This design was run with modified .lib files in place of the original ASAP7 PDK's. Gate delays, capacitances and power were changed (see the excerpt below), so these are not the results of the original ASAP7. The PDK's .lef, .gds and wire RC files are unchanged.

===== config.mk =====
export PLATFORM = asap7
export DESIGN_NAME = pipe_adder_tree
export DESIGN_NICKNAME = d
export VERILOG_FILES = /design/src/rtl/pipe_adder_tree_pkg.sv /design/src/rtl/adder_tree_stage.sv /design/src/rtl/pipe_adder_tree.sv
export SDC_FILE = /design/constraint.sdc
export NUM_CORES = 1
export LEC_CHECK = 0
export BC_NLDM_LIB_FILES = /design/modified/asap7sc7p5t_AO_RVT_FF_nldm_211120.lib /design/modified/asap7sc7p5t_INVBUF_RVT_FF_nldm_220122.lib /design/modified/asap7sc7p5t_OA_RVT_FF_nldm_211120.lib /design/modified/asap7sc7p5t_SIMPLE_RVT_FF_nldm_211120.lib /design/modified/asap7sc7p5t_SEQ_RVT_FF_nldm_220123.lib
export BUFFER_PORTS_ARGS = -buffer_cell BUFx2_ASAP7_75t_R
export CELL_PAD_IN_SITES_DETAIL_PLACEMENT = 1
export CELL_PAD_IN_SITES_GLOBAL_PLACEMENT = 2
export CORE_UTILIZATION = 42
export CORNER = BC
export DETAILED_ROUTE_END_ITERATION = 7
export PLACE_DENSITY = 0.88
export SLEW_MARGIN = 40
export SYNTH_ARGS = -nofsm -noshare
export SYNTH_HDL_FRONTEND = slang
export SYNTH_SLANG_ARGS = --single-unit

===== constraint.sdc =====
# times in ps, capacitances in fF
create_clock -name CLK -period 340 [get_ports CLK]
set_input_delay 51 -clock CLK [delete_from_list [all_inputs] [get_ports CLK]]
set_output_delay 51 -clock CLK [all_outputs]
set_load 1 [all_outputs]

===== src/rtl/pipe_adder_tree_pkg.sv =====
// Shared constants and width derivations for the pipelined adder tree.
package pipe_adder_tree_pkg;

    localparam int DEF_WIDTH     = 16;
    localparam int DEF_NUM_IN    = 8;
    localparam int DEF_ACC_EXTRA = 8;

    function automatic int log2(input int n);
        int r;
        r = 0;
        for (int i = 0; i < 31; i++) begin
            if ((1 << i) < n) r = i + 1;
        end
        return r;
    endfunction

    function automatic int out_width(input int width, input int num_in);
        return width + log2(num_in);
    endfunction

    function automatic int acc_width(input int width, input int num_in, input int acc_extra);
        return out_width(width, num_in) + acc_extra;
    endfunction

endpackage


===== src/rtl/adder_tree_stage.sv =====
// One adder-tree level: pairwise add of adjacent lanes, one bit wider, with
// valid/last registers that hold whenever adv is low.
module adder_tree_stage #(
    parameter int IN_W   = 16,
    parameter int PAIRS  = 4,
    parameter bit SIGNED = 1'b0
) (
    input  logic                        CLK,
    input  logic                        RST,
    input  logic                        adv,
    input  logic                        vld_p0,
    input  logic                        last_p0,
    input  logic [2*PAIRS*IN_W-1:0]     dat_p0,
    output logic                        vld_p1,
    output logic                        last_p1,
    output logic [PAIRS*(IN_W+1)-1:0]   dat_p1
);

    localparam int OUT_W = IN_W + 1;

    logic [PAIRS*OUT_W-1:0] sum;

    function automatic logic [OUT_W-1:0] ext(input logic [IN_W-1:0] a);
        return {SIGNED & a[IN_W-1], a};
    endfunction

    always_comb begin
        sum = '0;
        for (int i = 0; i < PAIRS; i++) begin
            sum[i*OUT_W +: OUT_W] = ext(dat_p0[2*i*IN_W +: IN_W])
                                  + ext(dat_p0[(2*i+1)*IN_W +: IN_W]);
        end
    end

    // p0 -> p1 boundary
    always_ff @(posedge CLK) begin
        if (RST) begin
            vld_p1  <= 1'b0;
            last_p1 <= 1'b0;
        end else if (adv) begin
            vld_p1  <= vld_p0;
            last_p1 <= last_p0;
        end
    end

    always_ff @(posedge CLK) begin
        if (adv) dat_p1 <= sum;
    end

endmodule


===== src/rtl/pipe_adder_tree.sv =====
// Pipelined full-precision adder tree over NUM_IN lanes with a global stall.
// Define PIPE_ADDER_TREE_ACC_EN to append a group accumulator closed by IN_LAST.
module pipe_adder_tree
    import pipe_adder_tree_pkg::*;
#(
    parameter int WIDTH     = DEF_WIDTH,
    parameter int NUM_IN    = DEF_NUM_IN,
    parameter int SIGNED    = 0,
    parameter int ACC_EXTRA = DEF_ACC_EXTRA,
    localparam int LEVELS    = log2(NUM_IN),
    localparam int OUT_WIDTH = out_width(WIDTH, NUM_IN),
    localparam int ACC_WIDTH = acc_width(WIDTH, NUM_IN, ACC_EXTRA),
`ifdef PIPE_ADDER_TREE_ACC_EN
    localparam bit ACC_EN    = 1'b1,
`else
    localparam bit ACC_EN    = 1'b0,
`endif
    localparam int DOUT_W    = ACC_EN ? ACC_WIDTH : OUT_WIDTH
) (
    input  logic                      CLK,
    input  logic                      RST,
    input  logic                      IN_VALID,
    output logic                      IN_READY,
    input  logic [NUM_IN*WIDTH-1:0]   IN_DATA,
    input  logic                      IN_LAST,
    output logic                      OUT_VALID,
    input  logic                      OUT_READY,
    output logic [DOUT_W-1:0]         OUT_DATA,
    output logic                      OUT_LAST
);

    // Bit offset of tree level k (k >= 1) inside the packed level bus.
    function automatic int lvl_off(input int k);
        int off;
        off = 0;
        for (int j = 1; j < k; j++) off += (NUM_IN >> j) * (WIDTH + j);
        return off;
    endfunction

    localparam int TREE_W = lvl_off(LEVELS + 1);

    logic              stall;
    logic              adv;
    logic              accept;
    logic [LEVELS:1]   vld_bus;
    logic [LEVELS:1]   last_bus;
    logic [TREE_W-1:0] tree;
    logic [OUT_WIDTH-1:0] tree_out;

    assign stall    = OUT_VALID & ~OUT_READY;
    assign adv      = ~stall;
    assign IN_READY = ~stall;
    assign accept   = IN_VALID & IN_READY;
    assign tree_out = tree[lvl_off(LEVELS) +: OUT_WIDTH];

    for (genvar k = 1; k <= LEVELS; k++) begin : g_lvl
        localparam int IW = WIDTH + k - 1;
        localparam int NI = NUM_IN >> (k - 1);

        logic          vld_in;
        logic          last_in;
        logic [NI*IW-1:0] dat_in;

        if (k == 1) begin : g_src
            assign vld_in  = accept;
            assign last_in = IN_LAST;
            assign dat_in  = IN_DATA;
        end else begin : g_src
            assign vld_in  = vld_bus[k-1];
            assign last_in = last_bus[k-1];
            assign dat_in  = tree[lvl_off(k-1) +: NI*IW];
        end

        adder_tree_stage #(
            .IN_W   (IW),
            .PAIRS  (NI / 2),
            .SIGNED (SIGNED != 0)
        ) u_stage (
            .CLK     (CLK),
            .RST     (RST),
            .adv     (adv),
            .vld_p0  (vld_in),
            .last_p0 (last_in),
            .dat_p0  (dat_in),
            .vld_p1  (vld_bus[k]),
            .last_p1 (last_bus[k]),
            .dat_p1  (tree[lvl_off(k) +: (NI/2)*(IW+1)])
        );
    end

`ifdef PIPE_ADDER_TREE_ACC_EN
    logic [ACC_WIDTH-1:0] acc_q;
    logic [ACC_WIDTH-1:0] acc_sum;
    logic [ACC_WIDTH-1:0] res_q;
    logic                 res_vld;

    assign acc_sum = acc_q
                   + {{ACC_EXTRA{(SIGNED != 0) & tree_out[OUT_WIDTH-1]}}, tree_out};

    // tree -> accumulator boundary; only group totals become visible
    always_ff @(posedge CLK) begin
        if (RST) begin
            acc_q   <= '0;
            res_vld <= 1'b0;
        end else if (adv) begin
            res_vld <= vld_bus[LEVELS] & last_bus[LEVELS];
            if (vld_bus[LEVELS]) acc_q <= last_bus[LEVELS] ? '0 : acc_sum;
        end
    end

    always_ff @(posedge CLK) begin
        if (adv && vld_bus[LEVELS] && last_bus[LEVELS]) res_q <= acc_sum;
    end

    assign OUT_VALID = res_vld;
    assign OUT_LAST  = res_vld;
    assign OUT_DATA  = res_vld ? res_q : '0;
`else
    assign OUT_VALID = vld_bus[LEVELS];
    assign OUT_LAST  = vld_bus[LEVELS] & last_bus[LEVELS];
    assign OUT_DATA  = vld_bus[LEVELS] ? tree_out : '0;
`endif

endmodule


===== asap7_excerpts/config.mk =====
# Some lines of asap7/config.mk
# A value set with ?= is a default, which the design's own settings replace.
export DONT_USE_CELLS          = *x1p*_ASAP7* *xp*_ASAP7*
export DONT_USE_CELLS          += SDF* ICG*
export IO_PLACER_H             ?= M4
export IO_PLACER_V             ?= M5
export MIN_ROUTING_LAYER       ?= M2
export MIN_CLK_ROUTING_LAYER   ?= M4
export MAX_ROUTING_LAYER       ?= M7

===== asap7_excerpts/tech.lef =====
# Some lines of asap7/lef/asap7_tech_1x_201209.lef
LAYER M1
  TYPE ROUTING ;
  DIRECTION VERTICAL ;
  PITCH 0.036 ;
  WIDTH 0.018 ;
END M1
LAYER M2
  TYPE ROUTING ;
  DIRECTION HORIZONTAL ;
  WIDTH 0.018 ;
  PITCH 0.045 0.036 ;
END M2
LAYER M3
  TYPE ROUTING ;
  DIRECTION VERTICAL ;
  PITCH 0.036 ;
  WIDTH 0.018 ;
END M3
LAYER M4
  TYPE ROUTING ;
  DIRECTION HORIZONTAL ;
  PITCH 0.048 ;
  WIDTH 0.024 ;
END M4
LAYER M5
  TYPE ROUTING ;
  DIRECTION VERTICAL ;
  PITCH 0.048 ;
  WIDTH 0.024 ;
END M5
LAYER M6
  TYPE ROUTING ;
  DIRECTION HORIZONTAL ;
  PITCH 0.064 ;
  WIDTH 0.032 ;
END M6
LAYER M7
  TYPE ROUTING ;
  DIRECTION VERTICAL ;
  PITCH 0.064 ;
  WIDTH 0.032 ;
  TYPE ROUTING ;
  DIRECTION VERTICAL ;
END M7
# Some lines of asap7/lef/asap7sc7p5t_28_R_1x_220121a.lef
SITE asap7sc7p5t
  CLASS CORE ;
  SIZE 0.054 BY 0.270 ;
END asap7sc7p5t

===== asap7_excerpts/setRC.tcl =====
# Some lines of asap7/setRC.tcl
# kohm/um and fF/um, for estimates until the routed wires are extracted.
set_layer_rc -layer M2 -resistance 4.62311E-02 -capacitance 1.84542E-01
set_layer_rc -layer M3 -resistance 3.63251E-02 -capacitance 1.53955E-01
set_layer_rc -layer M4 -resistance 2.03083E-02 -capacitance 1.89434E-01
set_layer_rc -layer M5 -resistance 1.93005E-02 -capacitance 1.71593E-01
set_layer_rc -layer M6 -resistance 1.18619E-02 -capacitance 1.76146E-01
set_layer_rc -layer M7 -resistance 1.25311E-02 -capacitance 1.47030E-01
set_wire_rc -signal -resistance 3.23151E-02 -capacitance 1.73323E-01
set_wire_rc -clock -resistance 5.13971E-02 -capacitance 1.44549E-01

===== asap7_excerpts/modified/cells.lib =====
/* modified .lib: these are not the original PDK's values */
/* Excerpt of the modified library that the flow read. It holds, for a selection of cell families,
   the type with the most total area after synthesis of the first run. It also covers part of the
   worst setup path after synthesis of the first run. Some of that path's arcs have their delay
   table, with only the index points near the path's slews and loads. Where several tables fit an
   arc's edges, the slowest sets its delay; tables that set no delay on this path are left out. The
   other tables are samples, cut to their first index points. All files have the units and
   conditions of the first. Everything else is left out. */
/* /design/modified/asap7sc7p5t_AO_RVT_FF_nldm_211120.lib (modified) */
library (asap7sc7p5t_AO_RVT_FF_nldm_211120) {
  delay_model : table_lookup;
  capacitive_load_unit (1,ff);
  leakage_power_unit : "1pW";
  time_unit : "1ps";
  voltage_unit : "1V";
  nom_voltage : 0.77;
  lu_table_template (delay_template_7x7_x1) {
    variable_1 : input_net_transition;
    variable_2 : total_output_net_capacitance;
  }
  cell (AO21x1_ASAP7_75t_R) {
    area : 0.08748;
    leakage_power () {
      value : 44.2882;
    }
    pin (Y) {
      direction : output;
      function : "(A1 * A2) + (B)";
      timing () {
        related_pin : "A1";
        timing_sense : positive_unate;
        timing_type : combinational;
        cell_rise (delay_template_7x7_x1) {
          index_1 ("5, 10, 20");
          index_2 ("0.72, 1.44");
          values ( \
            "10.4597, 12.3893", \
            "11.2044, 13.1372", \
            "12.4375, 14.4056" \
          );
        }
      }
    }
    pin (A1) {
      direction : input;
      capacitance : 0.514607;
      rise_capacitance : 0.514607;
      fall_capacitance : 0.507626;
    }
    pin (A2) {
      direction : input;
      capacitance : 0.526364;
      rise_capacitance : 0.526364;
      fall_capacitance : 0.526221;
    }
    pin (B) {
      direction : input;
      capacitance : 0.526604;
      rise_capacitance : 0.520259;
      fall_capacitance : 0.526604;
    }
  }
}
/* /design/modified/asap7sc7p5t_INVBUF_RVT_FF_nldm_220122.lib (modified) */
library (asap7sc7p5t_INVBUF_RVT_FF_nldm_211120) {
  lu_table_template (delay_template_7x7_x1) {
    variable_1 : input_net_transition;
    variable_2 : total_output_net_capacitance;
  }
  cell (BUFx2_ASAP7_75t_R) {
    area : 0.0729;
    leakage_power () {
      value : 54.7965;
    }
    pin (Y) {
      direction : output;
      function : "A";
      timing () {
        related_pin : "A";
        timing_sense : positive_unate;
        timing_type : combinational;
        cell_rise (delay_template_7x7_x1) {
          index_1 ("5, 10");
          index_2 ("1.44, 2.88");
          values ( \
            "8.59811, 10.1477", \
            "9.63125, 11.1769" \
          );
        }
      }
    }
    pin (A) {
      direction : input;
      capacitance : 0.427011;
      rise_capacitance : 0.427011;
      fall_capacitance : 0.426762;
    }
  }
  cell (INVx1_ASAP7_75t_R) {
    area : 0.04374;
    leakage_power () {
      value : 19.5697;
    }
    pin (Y) {
      direction : output;
      function : "!A";
      timing () {
        related_pin : "A";
        timing_sense : negative_unate;
        timing_type : combinational;
        cell_fall (delay_template_7x7_x1) {
          index_1 ("10, 20, 40");
          index_2 ("1.44, 2.88, 5.76");
          values ( \
            "6.5081, 9.32315, 14.7392", \
            "8.33136, 11.7743, 17.4243", \
            "10.6737, 15.3293, 22.3449" \
          );
        }
      }
    }
    pin (A) {
      direction : input;
      capacitance : 0.485438;
      rise_capacitance : 0.485411;
      fall_capacitance : 0.485438;
    }
  }
}
/* /design/modified/asap7sc7p5t_OA_RVT_FF_nldm_211120.lib (modified) */
library (asap7sc7p5t_OA_RVT_FF_nldm_211120) {
  lu_table_template (delay_template_7x7_x1) {
    variable_1 : input_net_transition;
    variable_2 : total_output_net_capacitance;
  }
  cell (OA21x2_ASAP7_75t_R) {
    area : 0.10206;
    leakage_power () {
      value : 118.393;
    }
    pin (Y) {
      direction : output;
      function : "(A1 * B) + (A2 * B)";
      timing () {
        related_pin : "A2";
        timing_sense : positive_unate;
        timing_type : combinational;
        cell_rise (delay_template_7x7_x1) {
          index_1 ("5, 10");
          index_2 ("1.44, 2.88");
          values ( \
            "16.4314, 19.174", \
            "17.92, 20.6621" \
          );
        }
      }
    }
    pin (A1) {
      direction : input;
      capacitance : 0.618357;
      rise_capacitance : 0.61012;
      fall_capacitance : 0.618357;
    }
    pin (A2) {
      direction : input;
      capacitance : 0.64849;
      rise_capacitance : 0.64849;
      fall_capacitance : 0.648421;
    }
    pin (B) {
      direction : input;
      capacitance : 0.636321;
      rise_capacitance : 0.636321;
      fall_capacitance : 0.629252;
    }
  }
  cell (OA31x2_ASAP7_75t_R) {
    area : 0.2187;
    pin (Y) {
      direction : output;
      function : "(A1 * B1) + (A2 * B1) + (A3 * B1)";
      timing () {
        related_pin : "A2";
        timing_sense : positive_unate;
        timing_type : combinational;
        cell_rise (delay_template_7x7_x1) {
          index_1 ("5, 10, 20");
          index_2 ("1.44, 2.88");
          values ( \
            "21.0393, 23.9882", \
            "22.4178, 25.3801", \
            "25.6143, 28.539" \
          );
        }
      }
    }
    pin (A1) {
      direction : input;
      capacitance : 0.976859;
      rise_capacitance : 0.958731;
      fall_capacitance : 0.976859;
    }
    pin (A2) {
      direction : input;
      capacitance : 0.981166;
      rise_capacitance : 0.965254;
      fall_capacitance : 0.981166;
    }
    pin (A3) {
      direction : input;
      capacitance : 1.15869;
      rise_capacitance : 1.15869;
      fall_capacitance : 1.1571;
    }
    pin (B1) {
      direction : input;
      capacitance : 0.556164;
      rise_capacitance : 0.556164;
      fall_capacitance : 0.54864;
    }
  }
}
/* /design/modified/asap7sc7p5t_SIMPLE_RVT_FF_nldm_211120.lib (modified) */
library (asap7sc7p5t_SIMPLE_RVT_FF_nldm_250407) {
  lu_table_template (delay_template_7x7) {
    variable_1 : input_net_transition;
    variable_2 : total_output_net_capacitance;
  }
  power_lut_template (power_template_7x7) {
    variable_1 : input_transition_time;
    variable_2 : total_output_net_capacitance;
  }
  cell (AND2x2_ASAP7_75t_R) {
    area : 0.08748;
    cell_leakage_power : 79.5089;
    leakage_power () {
      value : 79.5089;
    }
    pin (Y) {
      direction : output;
      function : "(A * B)";
      timing () {
        related_pin : "A";
        timing_sense : positive_unate;
        timing_type : combinational;
        cell_rise (delay_template_7x7) {
          index_1 ("5, 10, 20");
          index_2 ("1.44, 2.88, 5.76");
          values ( \
            "8.94248, 10.4737, 13.1151", \
            "9.53936, 11.0691, 13.707", \
            "10.6046, 12.1425, 14.7882" \
          );
        }
      }
    }
    pin (A) {
      direction : input;
      capacitance : 0.458077;
      rise_capacitance : 0.458077;
      fall_capacitance : 0.448931;
    }
    pin (B) {
      direction : input;
      capacitance : 0.467379;
      rise_capacitance : 0.466673;
      fall_capacitance : 0.467379;
    }
  }
  cell (MAJx2_ASAP7_75t_R) {
    area : 0.13122;
    cell_leakage_power : 78.106;
    leakage_power () {
      value : 78.106;
    }
    pin (Y) {
      direction : output;
      function : "(A * B) + (A * C) + (B * C)";
      timing () {
        related_pin : "C";
        timing_sense : positive_unate;
        timing_type : combinational;
        when : "(A * !B)";
        cell_rise (delay_template_7x7) {
          index_1 ("20, 40");
          index_2 ("1.44, 2.88, 5.76");
          values ( \
            "13.9185, 15.7058, 18.7542", \
            "15.9353, 17.7581, 20.8492" \
          );
        }
      }
      internal_power () {
        related_pin : "C";
        rise_power (power_template_7x7) {
          index_1 ("5, 10, 20");
          index_2 ("1.44, 2.88, 5.76");
          values ( \
            "0.737014, 0.755851, 0.780937", \
            "0.727207, 0.746384, 0.773553", \
            "0.716913, 0.733483, 0.75712" \
          );
        }
      }
    }
    pin (A) {
      direction : input;
      capacitance : 0.653488;
      rise_capacitance : 0.653488;
      fall_capacitance : 0.653185;
    }
    pin (B) {
      direction : input;
      capacitance : 1.23819;
      rise_capacitance : 1.22725;
      fall_capacitance : 1.23819;
    }
    pin (C) {
      direction : input;
      capacitance : 1.06629;
      rise_capacitance : 1.06376;
      fall_capacitance : 1.06629;
    }
  }
  cell (NAND2x1_ASAP7_75t_R) {
    area : 0.08748;
    cell_leakage_power : 57.688;
    leakage_power () {
      value : 57.688;
    }
    pin (Y) {
      direction : output;
      function : "(!A) + (!B)";
      timing () {
        related_pin : "A";
        timing_sense : negative_unate;
        timing_type : combinational;
        cell_rise (delay_template_7x7) {
          index_1 ("5, 10");
          index_2 ("0.72, 1.44, 2.88");
          values ( \
            "7.75494, 9.7572, 13.6493", \
            "9.39398, 11.4082, 15.3268" \
          );
        }
      }
    }
    pin (A) {
      direction : input;
      capacitance : 0.906343;
      rise_capacitance : 0.906343;
      fall_capacitance : 0.87806;
    }
    pin (B) {
      direction : input;
      capacitance : 0.907662;
      rise_capacitance : 0.90631;
      fall_capacitance : 0.907662;
    }
  }
  cell (NOR2x1_ASAP7_75t_R) {
    area : 0.08748;
    cell_leakage_power : 42.6618;
    leakage_power () {
      value : 42.6618;
    }
    pin (Y) {
      direction : output;
      function : "(!A * !B)";
      timing () {
        related_pin : "A";
        timing_sense : negative_unate;
        timing_type : combinational;
        cell_fall (delay_template_7x7) {
          index_1 ("5, 10, 20");
          index_2 ("1.44, 2.88");
          values ( \
            "7.26326, 10.1214", \
            "8.52958, 11.4047", \
            "10.8338, 14.0136" \
          );
        }
      }
    }
    pin (A) {
      direction : input;
      capacitance : 0.71903;
      rise_capacitance : 0.694815;
      fall_capacitance : 0.71903;
    }
    pin (B) {
      direction : input;
      capacitance : 0.728765;
      rise_capacitance : 0.728765;
      fall_capacitance : 0.727472;
    }
  }
  cell (OR2x2_ASAP7_75t_R) {
    area : 0.08748;
    cell_leakage_power : 59.8074;
    leakage_power () {
      value : 59.8074;
    }
    pin (Y) {
      direction : output;
      function : "(A) + (B)";
      timing () {
        related_pin : "A";
        timing_sense : positive_unate;
        timing_type : combinational;
        cell_rise (delay_template_7x7) {
          index_1 ("5, 10, 20");
          index_2 ("1.44, 2.88, 5.76");
          values ( \
            "9.14157, 10.649, 13.3063", \
            "10.1404, 11.6439, 14.3062", \
            "12.023, 13.5264, 16.1816" \
          );
        }
      }
    }
    pin (A) {
      direction : input;
      capacitance : 0.390401;
      rise_capacitance : 0.381827;
      fall_capacitance : 0.390401;
    }
    pin (B) {
      direction : input;
      capacitance : 0.388989;
      rise_capacitance : 0.388989;
      fall_capacitance : 0.3886;
    }
  }
  cell (XNOR2x1_ASAP7_75t_R) {
    area : 0.17496;
    pin (Y) {
      direction : output;
      function : "(A * B) + (!A * !B)";
      timing () {
        related_pin : "B";
        timing_sense : positive_unate;
        timing_type : combinational;
        when : "A";
        cell_rise (delay_template_7x7) {
          index_1 ("5, 10, 20");
          index_2 ("0.72, 1.44");
          values ( \
            "11.3145, 12.4569", \
            "12.0455, 13.1844", \
            "13.4059, 14.5569" \
          );
        }
      }
    }
    pin (A) {
      direction : input;
      capacitance : 1.12642;
      rise_capacitance : 1.09651;
      fall_capacitance : 1.12642;
    }
    pin (B) {
      direction : input;
      capacitance : 1.13849;
      rise_capacitance : 1.12892;
      fall_capacitance : 1.13849;
    }
  }
  cell (XOR2x2_ASAP7_75t_R) {
    area : 0.16038;
    cell_leakage_power : 110.404;
    leakage_power () {
      value : 110.404;
    }
    pin (Y) {
      direction : output;
      function : "(A * !B) + (!A * B)";
      internal_power () {
        related_pin : "B";
        rise_power (power_template_7x7) {
          index_1 ("5, 10, 20");
          index_2 ("1.44, 2.88");
          values ( \
            "1.654, 1.67128", \
            "1.63834, 1.65911", \
            "1.62947, 1.64895" \
          );
        }
      }
    }
    pin (A) {
      direction : input;
      capacitance : 0.667203;
      rise_capacitance : 0.615542;
      fall_capacitance : 0.667203;
    }
    pin (B) {
      direction : input;
      capacitance : 0.724766;
      rise_capacitance : 0.724766;
      fall_capacitance : 0.720384;
    }
  }
}
/* /design/modified/asap7sc7p5t_SEQ_RVT_FF_nldm_220123.lib (modified) */
library (asap7sc7p5t_SEQ_RVT_FF_nldm_220123) {
  lu_table_template (delay_template_7x7) {
    variable_1 : input_net_transition;
    variable_2 : total_output_net_capacitance;
  }
  power_lut_template (passive_power_template_7x1) {
    variable_1 : input_transition_time;
  }
  cell (DFFHQNx1_ASAP7_75t_R) {
    area : 0.2916;
    leakage_power () {
      value : 70.8281;
    }
    pin (QN) {
      direction : output;
      function : "IQN";
      timing () {
        related_pin : "CLK";
        timing_sense : non_unate;
        timing_type : rising_edge;
        cell_rise (delay_template_7x7) {
          index_1 ("5, 10");
          index_2 ("0.72, 1.44, 2.88, 5.76");
          values ( \
            "19.9154, 21.8809, 25.0944, 30.4732", \
            "20.8434, 22.7854, 26.0026, 31.3935" \
          );
        }
      }
    }
    pin (CLK) {
      direction : input;
      capacitance : 0.375847;
      rise_capacitance : 0.372563;
      fall_capacitance : 0.375847;
      internal_power () {
        when : "(!D * !QN)";
        fall_power (passive_power_template_7x1) {
          index_1 ("5, 10, 20");
          values ( \
            "1.04381, 1.03539, 1.02789" \
          );
        }
      }
    }
    pin (D) {
      direction : input;
      capacitance : 0.447372;
      rise_capacitance : 0.447372;
      fall_capacitance : 0.445864;
    }
    ff (IQN,IQNN) {
      clocked_on : "CLK";
      next_state : "!D";
    }
  }
}

# results with the modified .lib
Cells and area after synthesis of the first run, for the excerpt's cell types
{"cell_type": "DFFHQNx1", "count": 129, "area_um2": 37.616}
{"cell_type": "XOR2x2", "count": 137, "area_um2": 21.972}
{"cell_type": "MAJx2", "count": 90, "area_um2": 11.810}
{"cell_type": "AO21x1", "count": 120, "area_um2": 10.498}
{"cell_type": "NOR2x1", "count": 98, "area_um2": 8.573}
{"cell_type": "AND2x2", "count": 97, "area_um2": 8.486}
{"cell_type": "NAND2x1", "count": 77, "area_um2": 6.736}
{"cell_type": "OA21x2", "count": 66, "area_um2": 6.736}
{"cell_type": "OR2x2", "count": 48, "area_um2": 4.199}
{"cell_type": "BUFx2", "count": 50, "area_um2": 3.645}
{"cell_type": "INVx1", "count": 46, "area_um2": 2.012}
{"cell_type": "OA31x2", "count": 3, "area_um2": 0.656}
{"cell_type": "XNOR2x1", "count": 2, "area_um2": 0.350}
{"cell_type": "other types (28)", "count": 278, "area_um2": 37.048}
{"cell_type": "total", "count": 1241, "area_um2": 160.336}

Slew, load and delay along the worst setup path after synthesis of the first run
OpenSTA, ideal clock, no wires.
{"block": "synth_path_start", "path_type": "register to register", "launch_clock_arrival_ps": 0.0}
{"cell_type": "DFFHQNx1", "pins": "CLK->QN", "edges": "rise->rise", "input_slew_ps": 0.0, "fanout": 3, "load_fF": 2.01, "arc_delay_ps": 22.2}
{"cell_type": "NOR2x1", "pins": "A->Y", "edges": "rise->fall", "input_slew_ps": 12.2, "fanout": 1, "load_fF": 1.63, "arc_delay_ps": 9.4}
{"cell_type": "FAx1", "pins": "CI->CON", "edges": "fall->rise", "input_slew_ps": 11.2, "fanout": 2, "load_fF": 1.55, "arc_delay_ps": 13.6}
{"cell_type": "INVx1", "pins": "A->Y", "edges": "rise->fall", "input_slew_ps": 23.0, "fanout": 1, "load_fF": 1.63, "arc_delay_ps": 9.2}
{"cell_type": "FAx1", "pins": "CI->CON", "edges": "fall->rise", "input_slew_ps": 11.1, "fanout": 2, "load_fF": 1.79, "arc_delay_ps": 14.5}
{"cell_type": "MAJx2", "pins": "C->Y", "edges": "rise->rise", "input_slew_ps": 24.8, "fanout": 3, "load_fF": 1.92, "arc_delay_ps": 15.0}
{"cell_type": "OA211x2", "pins": "A2->Y", "edges": "rise->rise", "input_slew_ps": 7.3, "fanout": 1, "load_fF": 0.54, "arc_delay_ps": 19.1}
{"cell_type": "OA211x2", "pins": "A1->Y", "edges": "rise->rise", "input_slew_ps": 8.1, "fanout": 3, "load_fF": 2.25, "arc_delay_ps": 23.6}
{"cell_type": "OA31x2", "pins": "A2->Y", "edges": "rise->rise", "input_slew_ps": 13.7, "fanout": 3, "load_fF": 1.94, "arc_delay_ps": 24.6}
{"cell_type": "OA21x2", "pins": "A1->Y", "edges": "rise->rise", "input_slew_ps": 12.2, "fanout": 2, "load_fF": 2.37, "arc_delay_ps": 21.1}
{"cell_type": "XNOR2x1", "pins": "B->Y", "edges": "rise->rise", "input_slew_ps": 12.4, "fanout": 1, "load_fF": 0.65, "arc_delay_ps": 12.3}
{"cell_type": "OA21x2", "pins": "A2->Y", "edges": "rise->rise", "input_slew_ps": 8.6, "fanout": 1, "load_fF": 0.45, "arc_delay_ps": 15.6}
{"block": "synth_path_end", "t_arrival_ps": 200.2, "required_time_ps": 331.1, "setup_slack_ps": 130.9}

# results with the modified .lib
==> results of run 1 <==
[per-layer routing]
layer | vias to the layer above | track usage (%) | part of all wire, %
M3 | 282 | 15.85 | 47
M7 | - | 0 | 0
M2 | 5815 | 19.19 | 45
M4 | 99 | 2.392 | 5.3
M5 | 0 | 1.495 | 2.4
M6 | 0 | 0 | 0
M1 | 4485 | - | -
[worst max-delay path: cells and delay by family (launching register included)]
| family | cells | cell delay [ps] |
|---|---|---|
| simple gates | 1 | 17 |
| flops | 1 | 52 |
| buf+inv | 2 | 45 |
[through the flow]
step | power [mW] | hold WS (ps) | setup slack [ps] | std cells
6_report | 4.996 | 20.83 | 104.4 | 1525
5_1_grt | 5.149 | 18.21 | 95.24 | 1525
4_1_cts | 5.024 | 19.05 | 107.7 | 1525
3_5_place_dp | 4.393 | 22.06 | 122.2 | 1493
3_3_place_gp | 4.370 | 21.96 | 126.3 | 1493
2_1_floorplan | 4.192 | 21.41 | 130.9 | 1241
[worst max-delay path by stage]
stage                                start                     endpoint  slack, ps  depth (start not counted)
2_1_floorplan  g_lvl[1].u_stage.dat_p1[34]  g_lvl[2].u_stage.dat_p1[33]        131                         11
3_3_place_gp   g_lvl[1].u_stage.dat_p1[34]  g_lvl[2].u_stage.dat_p1[33]        126                         11
3_5_place_dp   g_lvl[1].u_stage.dat_p1[34]  g_lvl[2].u_stage.dat_p1[33]        122                         11
4_1_cts            g_lvl[3].u_stage.vld_p1                     IN_READY        108                          3
5_1_grt            g_lvl[3].u_stage.vld_p1                     IN_READY         95                          3
6_report           g_lvl[3].u_stage.vld_p1                     IN_READY        104                          3
[power groups by stage]
stage	clock [mW]	sequential (mW)	combinational [mW]
6_report	0.632	1.61	2.75
2_1_floorplan	0	1.55	2.64
3_3_place_gp	0	1.63	2.74
3_5_place_dp	0	1.63	2.76
5_1_grt	0.658	1.63	2.86
4_1_cts	0.639	1.62	2.77
[area by class of cell]
type / instances / area share (%)
multi-input cells: 1015 / 65.84
inverters: 46 / 1.149
clock buffers: 18 / 2.027
clock inverters: 14 / 0.8534
repair buffers: 159 / 6.598
well taps: 144 / 2.363
flip-flops and latches: 129 / 21.17
[cell usage in the layout, fill, tap and decap left out, types with 3 or more instances in the layout]
cell      synthesis  routed
BUFx2            50     154
XOR2x2          137     137
DFFHQNx1        129     129
AO21x1          120     120
AND2x2           97      97
NOR2x1           98      97
MAJx2            90      90
NAND2x1          77      77
OA21x2           66      66
XNOR2x2          61      61
OR2x2            48      48
INVx1            46      45
AND3x1           28      28
OR3x1            25      25
OA211x2          24      24
OAI21x1          21      21
AND4x1           20      20
AOI21x1          19      19
BUFx10            0      16
AO22x1           13      13
AO221x1           9       9
FAx1              9       9
AO211x2           7       7
OR4x1             7       7
AO31x2            6       6
INVx3             0       5
AOI211x1          4       4
INVx5             0       4
INVx4             0       4
BUFx3             0       4
OA22x2            3       3
OA31x2            3       3
AO32x1            3       3
NOR3x1            3       3
[cell families (layout without fill, tap and decap cells)]
| group | after synthesis | after routing | synth area share, % |
|---|---|---|---|
| AO/OA/AOI/OAI | 309 | 309 | 21.67 |
| XOR/XNOR | 200 | 200 | 20.02 |
| buffers and inverters | 97 | 237 | 3.619 |
| adder cells (fa/ha/maj) | 99 | 99 | 8.511 |
| AND/OR/NAND/NOR | 407 | 407 | 22.72 |
| flip-flops | 129 | 129 | 23.46 |
[state kept, by name (all words and copies together) (netlist names)]
register and flops:
g_lvl.u_stage.dat_p1 123, g_lvl.u_stage.vld_p1 3, g_lvl.u_stage.last_p1 3
==> out/metrics.yaml, run 1 <==
global_route:
  grt_overflow: 0
  grt_usage_pct: 8.002
  grt_pass1_vias: 10744
  grt_max_degree: 98
  grt_pass1_wl_mm: 4.952
floorplan:
  coreArea_sq_um: 379.0
  rows: 72
  die_width_microns: 21.54
  dieArea_sq_um: 463.9
  die_h_microns: 21.54
  ios: 155
  initial_core_util_pct: 42.31
routing:
  via_count: 10681
  wl_m4_microns: 160
  drtIter0Drc: 208
  route.detailed.drc: 0
  wl_per_cell_microns: 1.969
  ant_nets: 0
  wirelength_mm: 3.003
  dr.pass1.iters: 4
  via_per_inst: 7.004
  m3_length_mm: 1.413
  drt-m2-wl_mm: 1.358
synth:
  ys_ff_latch: 129
  async_reset_ff_share_pct: 0
  synth.area.top_cells: "DFFHQNx1 23%, XOR2x2 14%, MAJx2 7.4%, AO21x1 6.5%, XNOR2x2 6.1%"
  syn-num-nets: 1383
  synth_top_area_cell: "DFFHQNx1"
  synth_top_flop_cell: "DFFHQNx1"
  synth.distinct_cells: 41
  yosys_warnings: 1
  synthCells: 1241
  synth.most_common_cell: "XOR2x2"
  synth.top_cell.area_share_pct: 23.46
  synth_commonest_cells: "137 x XOR2x2, 129 x DFFHQNx1, 120 x AO21x1"
  yosysSeqAreaShare_pct: 23.46
  avgSynthCellArea_sq_um: 0.1292
  syn-cell-area_sq_um: 160.3
clock_tree:
  cts_hold_buf: 0
  clkTransAtPathRegs_ps: 7
  cts_max_path_buffers: 2
  numCtsBuffers: 17
  cts_sinks: 129
  clock_latency_ps: 37
  root_buffer: "BUFx4"
  htreeDepth: 4
  post-cts-setup-buffer-count: 0
  tritoncts: "done"
  cts_resized: 0
finish:
  fillers: 2494
  drive_above_1_share_pct: 53.80
  finalInstanceArea_sq_um: 177.7
  multi_input_area_sq_um: 117.0
  final_util_pct: 46.88
  antennaDiodeCount: 0
  register_area_sq_um: 37.62
  syn2layout_area_growth_pct: 10.81
  layout.nets: 1510
timing:
  tightest_slew_ps: 161.0
  period_minus_slack_ps: 235.6
  min_period_over_period_pct: 69.29
  slew_headroom_pct: 49.70
  drv_slew: 0
  finalSetupViolCount: 0
  rsz0062_at_grt: "no"
  finalSetupTns_ps: 0
  fmax_mhz: 4245
  hold_viol_final: 0
  skew_ps: 2.898
pwr:
  p_leak_nw: 82.70
  internal_power_mw: 3.795
  p_sw_share_pct: 24.04
  p_comb_share_pct: 55.0
  p_seq_share_pct: 32.3
  clkPwrFrac_pct: 12.7
  ir_drop_mv: 8.486
  powerDensity_mw_per_mm2: 28120
  p_switching_mw: 1.201
flow_run:
  drv_cap: 0
worst_setup_path:
  worstPathCellList: "NOR2x2 > INVx3 > BUFx2"
  r2r-start: "g_lvl[1].u_stage.dat_p1[34]"
  reg2reg_to: "g_lvl[2].u_stage.dat_p1[33]"
  cp-end-kind: "primary output"
  cpMaxStageDelayCell: "DFFHQNx1"
  critPathRequiredTime_ps: 289
  r2r_cells: 11
  rrSetupSlack_ps: 122
  critPathMaxStageDelay_ps: 52
  arrival_ps: 185
  path_max_fanout: 65
  worstSetupPathType: "flop to primary output"
  cp-start-kind: "flop"
min_path:
  holdPathEnd: "g_lvl[3].u_stage.vld_p1"
  hold_class: "input pin to flop"
  hold_depth: 2
  hold_start: "RST"
outcome:
  status: "completed"
placed_design:
  hpwlAfterDp_mm: 2.455
  port_buffers: 154
  post_dp_cell_area_sq_um: 172.6
  place_congestion: 0.5317
Power figures use the tool's default switching activity.
==> inputs of run 2 (changes only) <==
CORE_UTILIZATION = 39   (was 42)
PLACE_DENSITY = 0.83   (was 0.88)
clock period = 230 ps   (was 340 ps; I/O delays follow)
# results with the modified .lib
==> run 2 against run 1 <==
Effect of this change:
- via count hardly changed
- cell area is 0.57% higher
- sequential power is 48% higher
- count of clock-buffer cells in the layout is 1 higher
- power is 48% higher
- global-route usage is 0.52 points lower
- cell count is 0.72% higher
- sequential cell count stayed put
- highest routed layer unchanged
==> out/metrics.yaml, run 2 (synthesis results as in run 1) <==
min_path:
  hold_start: "RST"
  holdPathEnd: "g_lvl[3].u_stage.vld_p1"
  hold_class: "input pin to flop"
  hold_depth: 2  # unchanged
clock_tree:
  cts_resized: 0  # unchanged
  post-cts-setup-buffer-count: 0  # unchanged
  cts_hold_buf: 0  # unchanged
  htreeDepth: 4  # unchanged
  root_buffer: "BUFx4"
  clock_latency_ps: 36  # about the same
  tritoncts: "done"
  cts_sinks: 129  # unchanged
  cts_max_path_buffers: 2  # unchanged
  numCtsBuffers: 17  # unchanged
  clkTransAtPathRegs_ps: 7  # about the same
routing:
  m3_length_mm: 1.411  # -0.14%
  route.detailed.drc: 0  # unchanged
  ant_nets: 0  # unchanged
  wl_m4_microns: 151  # -5.6%
  wirelength_mm: 3.034  # +1.0%
  via_count: 10677  # -0.037%
  drt-m2-wl_mm: 1.376  # +1.3%
  dr.pass1.iters: 3  # -1
  wl_per_cell_microns: 1.975  # +0.31%
  drtIter0Drc: 198  # -4.8%
  via_per_inst: 6.951  # -0.75%
worst_setup_path:
  cp-end-kind: "flop"
  cp-start-kind: "flop"
  rrSetupSlack_ps: 12  # -110 ps
  arrival_ps: 246  # +61 ps
  reg2reg_to: "g_lvl[2].u_stage.dat_p1[33]"
  path_max_fanout: 3  # -95%
  worstSetupPathType: "flop to flop"
  r2r_cells: 11  # unchanged
  r2r-start: "g_lvl[1].u_stage.dat_p1[34]"
  critPathRequiredTime_ps: 258  # -31 ps
placed_design:
  hpwlAfterDp_mm: 2.563  # +4.4%
  post_dp_cell_area_sq_um: 173.5  # +0.56%
  place_congestion: 0.5293  # -0.45%
  port_buffers: 154  # unchanged
floorplan:
  initial_core_util_pct: 39.63  # -2.7 points
  coreArea_sq_um: 404.6  # +6.8%
  die_width_microns: 22.28  # +3.4%
  rows: 74  # +2.8%
  dieArea_sq_um: 496.2  # +7.0%
  ios: 155  # unchanged
  die_h_microns: 22.28  # +3.4%
finish:
  final_common_cell: "BUFx2"
  final_cell_mix: "154 x BUFx2, 137 x XOR2x2, 129 x DFFHQNx1, 120 x AO21x1"
  antennaDiodeCount: 0  # unchanged
  layout.nets: 1517  # +0.46%
  fillers: 2583  # +3.6%
  syn2layout_area_growth_pct: 11.45
  largest_reg_flops: 123  # unchanged
  reg_top3: "g_lvl.u_stage.dat_p1 (123), g_lvl.u_stage.last_p1 (3), g_lvl.u_stage.vld_p1 (3)"
  finalInstanceArea_sq_um: 178.7  # +0.57%
  drive_above_1_share_pct: 54.03  # +0.23 points
  top_register: "g_lvl.u_stage.dat_p1"
pwr:
  internal_power_mw: 5.623  # +48%
  p_leak_nw: 83.62  # +1.1%
  p_switching_mw: 1.774  # +48%
  p_sw_share_pct: 23.98  # -0.059 points
  p_comb_share_pct: 55.1  # about the same
  p_seq_share_pct: 32.2  # about the same
  clkPwrFrac_pct: 12.7  # about the same
  powerDensity_mw_per_mm2: 41400  # +47%
  ir_drop_mv: 12.89  # +52%
global_route:
  grt_usage_pct: 7.478  # -0.52 points
  grt_overflow: 0  # unchanged
  grt_pass1_wl_mm: 5.004  # +1.1%
  grt_pass1_vias: 10611  # -1.2%
  grt_max_degree: 41  # -58%
outcome:
  status: "completed"
timing:
  finalSetupViolCount: 0  # unchanged
  rsz0062_at_grt: "no"
  slew_headroom_pct: 84.74  # +35 points
  period_minus_slack_ps: 217.6
  finalSetupTns_ps: 0  # unchanged
  skew_ps: 2.720  # -0.1781 ps
  tightest_slew_ps: 48.84  # -112.1 ps
  drv_slew: 0  # unchanged
  hold_viol_final: 0  # unchanged
  min_period_over_period_pct: 94.61
  fmax_mhz: 4596
flow_run:
  drv_cap: 0  # unchanged
[run 2: metal layers]
metal / vias up / part of all wire (%) / global-route usage [%]
M6: 0 / 0 / 0
M4: 104 / 5.0 / 2.130
M1: 4500 / - / -
M3: 299 / 47 / 14.49
M7: - / 0 / 0
M5: 0 / 3.1 / 1.994
M2: 5774 / 45 / 17.79
[run 2: area by class of cell]
cell class	instances	area, sq um	area share [%]
multi-input cells	1015	117.0	65.46
flip-flops and latches	129	37.62	21.05
repair buffers	166	12.57	7.033
well taps	148	4.316	2.415
clock buffers	19	3.718	2.081
inverters	46	2.041	1.142
clock inverters	13	1.458	0.8159
[run 2: worst max-delay path by stage]
stage | from | end | slack, ps | depth (start not counted)
global route | g_lvl[1].u_stage.dat_p1[34] | g_lvl[2].u_stage.dat_p1[33] | 8 | 11
finish | g_lvl[1].u_stage.dat_p1[34] | g_lvl[2].u_stage.dat_p1[33] | 12 | 11
CTS | g_lvl[1].u_stage.dat_p1[34] | g_lvl[2].u_stage.dat_p1[33] | 12 | 11
detailed placement | g_lvl[1].u_stage.dat_p1[34] | g_lvl[2].u_stage.dat_p1[33] | 12 | 11
global placement | g_lvl[1].u_stage.dat_p1[34] | g_lvl[2].u_stage.dat_p1[33] | 16 | 11
floorplan | g_lvl[1].u_stage.dat_p1[34] | g_lvl[2].u_stage.dat_p1[33] | 21 | 11
[run 2: critical path: stages, from the launching register on]
cell	delay, ps
DFFHQNx1	25
NOR2x1	10
FAx1	14
INVx1	10
FAx1	15
MAJx2	15
OA211x2	19
OA211x2	24
OA31x2	26
OA21x2	22
XNOR2x1	13
OA21x2	16
[run 2: stage by stage]
step                      hold WS, ps  std cells  total power, mW  utilization [%]  setup slack, ps
after global placement          22.01       1504            6.471            42.89            16.05
after CTS                       2.215       1536            7.444            44.17            12.15
final                           3.706       1536            7.398            44.17            12.40
after floorplan                 21.41       1241            6.196                -            20.95
after global routing            1.136       1536            7.625            44.17            7.808
after detailed placement        22.18       1504            6.503            42.89            12.18
[run 2: power groups by stage]
| stage | clock network [mW] | logic, mW | registers (mW) |
|---|---|---|---|
| after floorplan | 0 | 3.90 | 2.30 |
| after global placement | 0 | 4.06 | 2.41 |
| after detailed placement | 0 | 4.09 | 2.41 |
| after CTS | 0.953 | 4.10 | 2.39 |
| after global routing | 0.979 | 4.23 | 2.41 |
| final | 0.940 | 4.07 | 2.39 |
